`src/rtl/fetch_unit.sv`:
```
`default_nettype none
// ============================================================================
//  Module      : fetch_unit
//  Description : Instruction fetch stage. Owns the PC, issues word-aligned
//                reads to instruction memory and buffers the returned words
//                in an in-order queue that feeds decode as IR/PC pairs.
//                A redirect reloads the PC, flushes the queue and kills any
//                responses still in flight.
//  Revision    : 1.0 - initial release
// ============================================================================
module fetch_unit #(
    parameter logic [31:0] RESET_PC = 32'h0000_0000,
    parameter int          DEPTH    = 2
) (
    input  logic        clk,
    input  logic        rst,
    output logic        imem_req_valid,
    input  logic        imem_req_ready,
    output logic [31:0] imem_req_addr,
    input  logic        imem_resp_valid,
    input  logic [31:0] imem_resp_data,
    input  logic        redirect_valid,
    input  logic [31:0] redirect_pc,
    output logic        ir_valid,
    input  logic        ir_ready,
    output logic [31:0] ir,
    output logic [31:0] ir_pc
);

    localparam int C_PTR_W  = (DEPTH > 1) ? $clog2(DEPTH) : 1;
    localparam int C_CNT_W  = $clog2(DEPTH + 1);
    localparam int C_SUM_W  = C_CNT_W + 1;
    // Killed requests can pile up across several redirects while memory is
    // slow, so the drop counter is wider than the live in-flight counter.
    localparam int C_DROP_W = 8;
    localparam logic [C_PTR_W-1:0] C_LAST    = C_PTR_W'(DEPTH - 1);
    localparam logic [C_SUM_W-1:0] C_DEPTH_V = C_SUM_W'(DEPTH);

    // Architectural state
    logic [31:0]         pc_q, pc_d;
    logic                started_q, started_d;
    logic [C_CNT_W-1:0]  live_q, live_d;     // in-flight requests whose data is wanted
    logic [C_CNT_W-1:0]  cnt_q, cnt_d;       // instructions held in the queue
    logic [C_DROP_W-1:0] drop_q, drop_d;     // in-flight requests to be discarded

    // Instruction queue {word, pc}
    logic [31:0]         qw_q [DEPTH];
    logic [31:0]         qw_d [DEPTH];
    logic [31:0]         qp_q [DEPTH];
    logic [31:0]         qp_d [DEPTH];
    logic [C_PTR_W-1:0]  qh_q, qh_d, qt_q, qt_d;

    // Addresses of live in-flight requests, in issue order
    logic [31:0]         ap_q [DEPTH];
    logic [31:0]         ap_d [DEPTH];
    logic [C_PTR_W-1:0]  ah_q, ah_d, at_q, at_d;

    logic w_credit;
    logic w_fire;
    logic w_resp_live;
    logic w_resp_drop;
    logic w_push;
    logic w_pop;
    logic w_have;
    logic w_unused_redir_lo;

    function automatic logic [C_PTR_W-1:0] ptr_inc(input logic [C_PTR_W-1:0] p);
        return (p == C_LAST) ? '0 : p + 1'b1;
    endfunction

    // Only live requests consume credit; killed ones do not need a queue slot.
    assign w_credit    = ({1'b0, live_q} + {1'b0, cnt_q}) < C_DEPTH_V;
    assign w_have      = !rst && (cnt_q != '0);

    assign imem_req_valid = !rst && started_q && !redirect_valid && w_credit;
    assign imem_req_addr  = pc_q;
    assign ir_valid       = w_have && !redirect_valid;
    assign ir             = w_have ? qw_q[qh_q] : 32'h0;
    assign ir_pc          = w_have ? qp_q[qh_q] : 32'h0;

    // Responses are in order, so pending drops always belong to the oldest requests.
    assign w_fire      = imem_req_valid && imem_req_ready;
    assign w_resp_drop = imem_resp_valid && (drop_q != '0);
    assign w_resp_live = imem_resp_valid && (drop_q == '0);
    assign w_push      = w_resp_live && !redirect_valid;
    assign w_pop       = ir_valid && ir_ready;

    assign w_unused_redir_lo = ^redirect_pc[1:0];

    // Next-state computation for PC, counters, queue and address tracker
    always_comb begin
        pc_d      = pc_q;
        started_d = 1'b1;
        live_d    = live_q;
        cnt_d     = cnt_q;
        drop_d    = drop_q;
        qw_d      = qw_q;
        qp_d      = qp_q;
        qh_d      = qh_q;
        qt_d      = qt_q;
        ap_d      = ap_q;
        ah_d      = ah_q;
        at_d      = at_q;

        if (redirect_valid) begin
            // Everything still in flight after this cycle becomes a drop.
            pc_d   = {redirect_pc[31:2], 2'b00};
            live_d = '0;
            cnt_d  = '0;
            qh_d   = '0;
            qt_d   = '0;
            ah_d   = '0;
            at_d   = '0;
            drop_d = drop_q + C_DROP_W'(live_q) - C_DROP_W'(imem_resp_valid);
        end else begin
            if (w_fire) begin
                ap_d[at_q] = pc_q;
                at_d       = ptr_inc(at_q);
                pc_d       = pc_q + 32'd4;
            end
            if (w_resp_drop) begin
                drop_d = drop_q - C_DROP_W'(1);
            end
            if (w_resp_live) begin
                qw_d[qt_q] = imem_resp_data;
                qp_d[qt_q] = ap_q[ah_q];
                qt_d       = ptr_inc(qt_q);
                ah_d       = ptr_inc(ah_q);
            end
            if (w_pop) begin
                qh_d = ptr_inc(qh_q);
            end
            live_d = live_q + C_CNT_W'(w_fire) - C_CNT_W'(w_resp_live);
            cnt_d  = cnt_q + C_CNT_W'(w_push) - C_CNT_W'(w_pop);
        end
    end

    // State registers with synchronous reset taking priority over everything
    always_ff @(posedge clk) begin
        if (rst) begin
            pc_q      <= RESET_PC;
            started_q <= 1'b0;
            live_q    <= '0;
            cnt_q     <= '0;
            drop_q    <= '0;
            qh_q      <= '0;
            qt_q      <= '0;
            ah_q      <= '0;
            at_q      <= '0;
            for (int i = 0; i < DEPTH; i++) begin
                qw_q[i] <= '0;
                qp_q[i] <= '0;
                ap_q[i] <= '0;
            end
        end else begin
            pc_q      <= pc_d;
            started_q <= started_d;
            live_q    <= live_d;
            cnt_q     <= cnt_d;
            drop_q    <= drop_d;
            qh_q      <= qh_d;
            qt_q      <= qt_d;
            ah_q      <= ah_d;
            at_q      <= at_d;
            qw_q      <= qw_d;
            qp_q      <= qp_d;
            ap_q      <= ap_d;
        end
    end

endmodule
`default_nettype wire

```
`config.mk`:
```
export PLATFORM = asap7
export DESIGN_NAME = fetch_unit
export DESIGN_NICKNAME = d
export VERILOG_FILES = /design/src/rtl/fetch_unit.sv
export SDC_FILE = /design/constraint.sdc
export NUM_CORES = 1
export LEC_CHECK = 0
export ABC_AREA = 1
export ABC_CLOCK_PERIOD_IN_PS = 344
export BUFFER_PORTS_ARGS = -buffer_cell BUFx2_ASAP7_75t_R
export CAP_MARGIN = 20
export CORE_ASPECT_RATIO = 1.1
export CORE_MARGIN = 1.2
export CORE_UTILIZATION = 40
export CORNER = TC
export DETAILED_ROUTE_END_ITERATION = 7
export PLACE_DENSITY = 0.58
export SLEW_MARGIN = 20
export SYNTH_ARGS = -nofsm -noshare
export SYNTH_HDL_FRONTEND = slang
export SYNTH_SLANG_ARGS = --single-unit
export TNS_END_PERCENT = 100
```
`constraint.sdc`:
```
# times in ps, capacitances in fF
create_clock -name clk -period 344 [get_ports clk]
set_clock_uncertainty 20 [all_clocks]
set_input_delay 17.2 -clock clk [delete_from_list [all_inputs] [get_ports clk]]
set_output_delay 17.2 -clock clk [all_outputs]
set_load 1 [all_outputs]
```
* Word level (Yosys, flattened, before mapping)
Index checks and enable logic that the tools add are counted.
Widths: inputs -> output; s select.
** Operators by class
- Magnitude comparators :: 7
- Mux-type cells :: 27
- Add/subtract/negate cells :: 13
- Bitwise operators :: 5
- Reductions and logical operators :: 22
** Operator list (count)
- $mux 32 :: 15
- $bwmux 64 :: 3
- $demux 32 s1 :: 2
- $add 32x3->32 const B :: 1
- $mux 8 :: 2
- $logic_and 1x1->1 :: 12
- $add 8x2->8 :: 1
- $ge 2x2->1 const B :: 4
- $logic_not 8->1 :: 1
- $not 1->2 :: 4
- $reduce_bool 8->1 :: 1
- $sub 8x1->8 :: 1
- $sub 8x1->8 const B :: 1
- $reduce_bool 2->1 :: 3
- $mux 1 :: 5
- $add 1x1->1 const B :: 4
- $add 2x1->2 :: 2
- $lt 2x1->1 const B :: 2
- $reduce_and 2->1 :: 2
- $sub 2x1->2 :: 2
- $add 2x2->3 :: 1
- $lt 3x2->1 const B :: 1
- $logic_not 1->1 :: 2
- $reduce_or 2->1 :: 1
- $not 1->1 :: 1
** Storage, ports and cells
- Input port bits :: 70
- Output and inout bits :: 98
- Logic and storage cells :: 90
- Register bits after elaboration :: 241

* Depth between registers and ports, before layout
- Depth after elaboration :: 7
- Gate-level depth with buffers :: 11
- Mapped depth without buffers :: 10

* Worst setup path after synthesis
No wires, ideal clock.
- Kind :: register to register
- From :: reg drop_q[0]
- To :: reg drop_q[6]
- Library setup time :: 20.6 ps
- Cell stages (with the launch flop) :: 11
- Required time :: 303.4 ps
- Slack :: 17.4 ps
- Buffers on the path :: 0
- Period minus slack after synthesis :: 326.6 ps
- Arrival :: 285.9 ps
- Path through :: DFFHQNx1 AND2x2 NOR2x1 NOR2x1 FAx1 INVx1 NAND3x1 OAI21x1 XOR2x2 NAND2x1 AOI21x1
** On the way
- Word-level cells in the longest chain between the ends :: 3
- Elaborated cells between the ends (all ways) :: 8
- Those cells by class :: add/sub (3); mux (2); reduce/logical (3)
** RTL lines
- start, declared :: RTL line 44 : logic [C_DROP_W-1:0] drop_q, drop_d;
- start signal, assigned :: RTL line 160 : drop_q <= drop_d;
- $add 8x2->8, or another cell as far along :: RTL line 114 : drop_d = drop_q + C_DROP_W'(live_q) - C_DROP_W'(imem_resp_valid);
- $sub 8x1->8, or another cell as far along :: RTL line 114
- $mux 8 / $reduce_bool 2->1 (equally long branches)
Parallel ways exist; a longest one is shown, timed or not. The select of a mux whose other input is x is not followed.
A chain may end at the register's enable or synchronous reset.

* Final worst setup path
- From :: reg qh_q
- To :: out ir_pc[17]
** On the way
- Word-level cells in the longest chain between the ends :: 5
** RTL lines
- start, declared :: RTL line 51 : logic [C_PTR_W-1:0] qh_q, qh_d, qt_q, qt_d;
- start signal, assigned :: RTL line 161 : qh_q <= qh_d;
- $not 1->2 (not written as such) :: RTL line 79 : assign ir_pc = w_have ? qp_q[qh_q] : 32'h0;
- $mux 32 (not written as such) (3 in series) :: RTL line 79
- $mux 32 :: RTL line 79
- end, declared :: RTL line 27 : output logic [31:0] ir_pc
No other way between the ends. The select of a mux whose other input is x is not followed.

==> reports/metrics.cfg <==
[outcome]
status = finished with violations
violations = setup timing

[place]
hpwlAfterDp_um = 2600
globalplace.congestion = 0.530
dpl_worst_slack_ps = 6.66
port_buffers = 161

[setup_path]
cp_slowest_cell = DFFHQNx3
critical_path.endpoint_type = output pin
cp.arrival_ps = 307
r2r_start = cnt_q[0]
cp_cell_sequence = BUFx10 -> NOR2x1 -> AO21x1 -> NAND2x2 -> INVx1 -> BUFx2
crit_path_max_incr_delay_ps = 75
r2r_setup_slack_ps = 10
crit_fanout = 16
cp-start-kind = flop
critPathRequiredTime_ps = 307
path_class = flop to output pin
worstReg2RegEnd = imem_req_addr[2]
rr_worst_depth = 10

[cells_and_area]
layout-drive-gt1-share_pct = 45.0
insertedDiodeCount = 0
fillers = 2371
final_nets = 1919
area_growth_pct = 24.4

[cts]
numCtsBuffers = 15
cts_root_buf = BUFx8
cts_max_path_buffers = 3
clock_latency_ps = 82
clk_pin_slew_ps = 16
cts.htree.levels = 1
cts_tree = built
cts_num_sinks = 231

[worst_hold_path]
hold_path_depth = 5
min_to = drop_q[5]
hp-start = redirect_valid
hold_class = input port to flop

[floorplanning]
fp-row-count = 82
die_h_um = 24.8
start_util_pct = 40.7
die_w_um = 22.8
dieArea_sq_um = 566
io_pins = 168
core_area_sq_um = 450

[power]
power_density_mw_per_mm2 = 8990
p_leak_nw = 221
p_total_w = 0.00205
peakVddDrop_mv = 4.34

[detailed_routing]
wirelength_um = 4150
wl_per_cell_um = 2.06
ant_nets = 0
vias = 13800
wl_m3_um = 1990
avgViaCountPerCell = 6.82
drc = 0
dr_wl_m4_um = 282
wl_m2_um = 1770
first_iter_violations = 190
first_pass_iters = 4

[yosys]
synthCells = 1443
synth_cell_types = 35
yosysSeqAreaShare_pct = 36.8
ys_ff_latch = 231
synth_area_per_cell_sq_um = 0.127
synthTopCellsByArea = DFFHQNx1 37%, AOI21x1 8.9%, OA21x2 6.6%
syn-cell-area_sq_um = 183
synth_warnings = 1
yosys.area.top_type_share_pct = 36.8
synth_top_area_cell = DFFHQNx1

[global_routing]
use_m2_pct = 21.6
grt_pass1_vias = 12700
gr-max-usage-layer = M2
grt_max_degree = 126
grt_pass1_wl_um = 6440
use_m3_pct = 17.0
grt_overflow = 0
grt_util_m4_pct = 1.67
grt_use_total_pct = 8.62

[timing]
rsz0062_at_grt = true
setup_ws_ps = -0.0231
slew-limit-headroom_pct = 18.9
hold_ws_ps = 3.40
maxSlewViolCount = 0
worst_pin_slew_ps = 260
finalCritPeriodShare_pct = 100
setup_violations = 1
max_freq_mhz = 2910
fin_setup_tns_ps = -0.0231
hold_viol = 0
finalWorstPathRequiredPeriod_ps = 344

[flow_run]
maxCapViolations = 0

layout by cell type, fill, tap and decap left out, types with 2 or more instances in the layout:
cell      count
DFFHQNx2      2
AO21x2        2
AOI21x1     139
INVx1       146
OR3x1         7
AOI211x1     32
BUFx2       420
BUFx8         3
BUFx24        3
AO21x1       81
NOR2x2       15
AND3x1       48
BUFx16f      16
NAND2x2      25
NOR3x1        4
OA211x2      61
XOR2x2       16
BUFx3        54
INVx2         8
NAND3x1       8
DFFHQNx1    228
XNOR2x2       3
BUFx10        7
INVx3         3
AO32x1        2
BUFx4f        3
AND2x2       52
OA21x2      118
OAI21x1      62
BUFx12f       3
AOI22x1      21
NAND2x1     112
BUFx6f       13
NOR2x1      124
TIELOx1       4
kinds of logic after synthesis:
logic type	Yosys count	share of synthesized area, %
adders and majority gates	1	0.112
xor gates and xnor gates	19	1.67
AOI/OAI and AO/OA	519	32.2
other	1	0.0239
DFF	231	36.8
buffers and inverters	272	9.05
and+or+nand+nor	400	20.1
state kept, by name (all words and copies together) (netlist names):
| register | count |
|---|---|
| imem_req_addr | 30 |
| at_q | 1 |
| started_q | 1 |
| drop_q | 8 |
| qp_q | 60 |
| live_q | 2 |
| ah_q | 1 |
| qh_q | 1 |
| qt_q | 1 |
| qw_q | 64 |
| cnt_q | 2 |
| ap_q | 60 |
worst max-delay path: cells and delay by family, from the launching register on:
kind                   cells  cell delay, ps
flip-flops                 1              75
AND/OR/NAND/NOR            2              37
AO/OA/AOI/OAI              1              30
buffers and inverters      3              60
power breakdown:
part | switching (W) | internal, W | total, W
clock network | 0.000289 | 0.000369 | 0.000658
logic | 0.000260 | 0.000239 | 0.000500
registers | 0.0000290 | 0.000861 | 0.000890
cells in the mapped netlist (all sizes together):
| cell type | count |
|---|---|
| DFFHQN | 231 |
| INV | 156 |
| AOI21 | 139 |
| NOR2 | 139 |
| NAND2 | 137 |
| OA21 | 118 |
| BUF | 116 |
| AO21 | 83 |
| OAI21 | 62 |
| OA211 | 61 |
| AND2 | 53 |
| AND3 | 49 |
| AOI211 | 32 |
| AOI22 | 21 |
| XOR2 | 16 |
| NAND3 | 9 |
| OR3 | 7 |
| NOR3 | 5 |
| XNOR2 | 3 |
| AO32 | 2 |
| AND4 | 1 |
| FA | 1 |
| OAI22 | 1 |
| TIELO | 1 |
stage by stage:
stage	cell area [sq um]	utilization, %	std cells
after CTS	224	49.8	1998
final	228	50.6	2019
after detailed placement	196	43.6	1705
after floorplan	183	-	1446
after global routing	228	50.6	2019
after global placement	196	43.6	1705
layer usage:
metal	up-vias	share of wire [%]
M7	-	0
M6	0	0
M5	0	2.8
M4	99	6.8
M3	536	48
M2	7565	43
M1	5573	-
what timing repair did:
| item | in CTS | in global routing |
|---|---|---|
| endpoints found under the setup margin | 62 | 102 |
| setup buffers | 2 | 19 |
| hold endpoints to repair | 110 | 0 |
| hold buffers | 265 | 0 |
| pin swaps | 12 | 25 |
| gates cloned | 2 | 3 |
| resized for setup | 29 | 36 |
worst max-delay path by stage:
stage                    from           endpoint  slack (ps)  cells after the start
detailed placement  drop_q[0]           qw_q[48]           7                      7
CTS                      qh_q          ir_pc[27]         0.3                      6
floorplan           drop_q[0]          drop_q[6]          17                     10
global placement     cnt_q[1]  imem_req_addr[19]           7                      8
finish                   qh_q          ir_pc[17]       -0.02                      6
global route             qh_q           ir_pc[9]          -4                      7
final cells by class:
type,instances,area (sq um),share of cell area (%)
tap,164,4.78,2.10
tie,4,0.175,0.0769
sequential,231,67.4,29.6
inverter,156,7.00,3.07
clock buffer,22,5.96,2.62
timing repair buffer,501,40.9,18.0
clock inverter,2,0.394,0.173
multi-input combinational,939,101,44.4
Note: power is estimated with default switching activity, not from simulation.
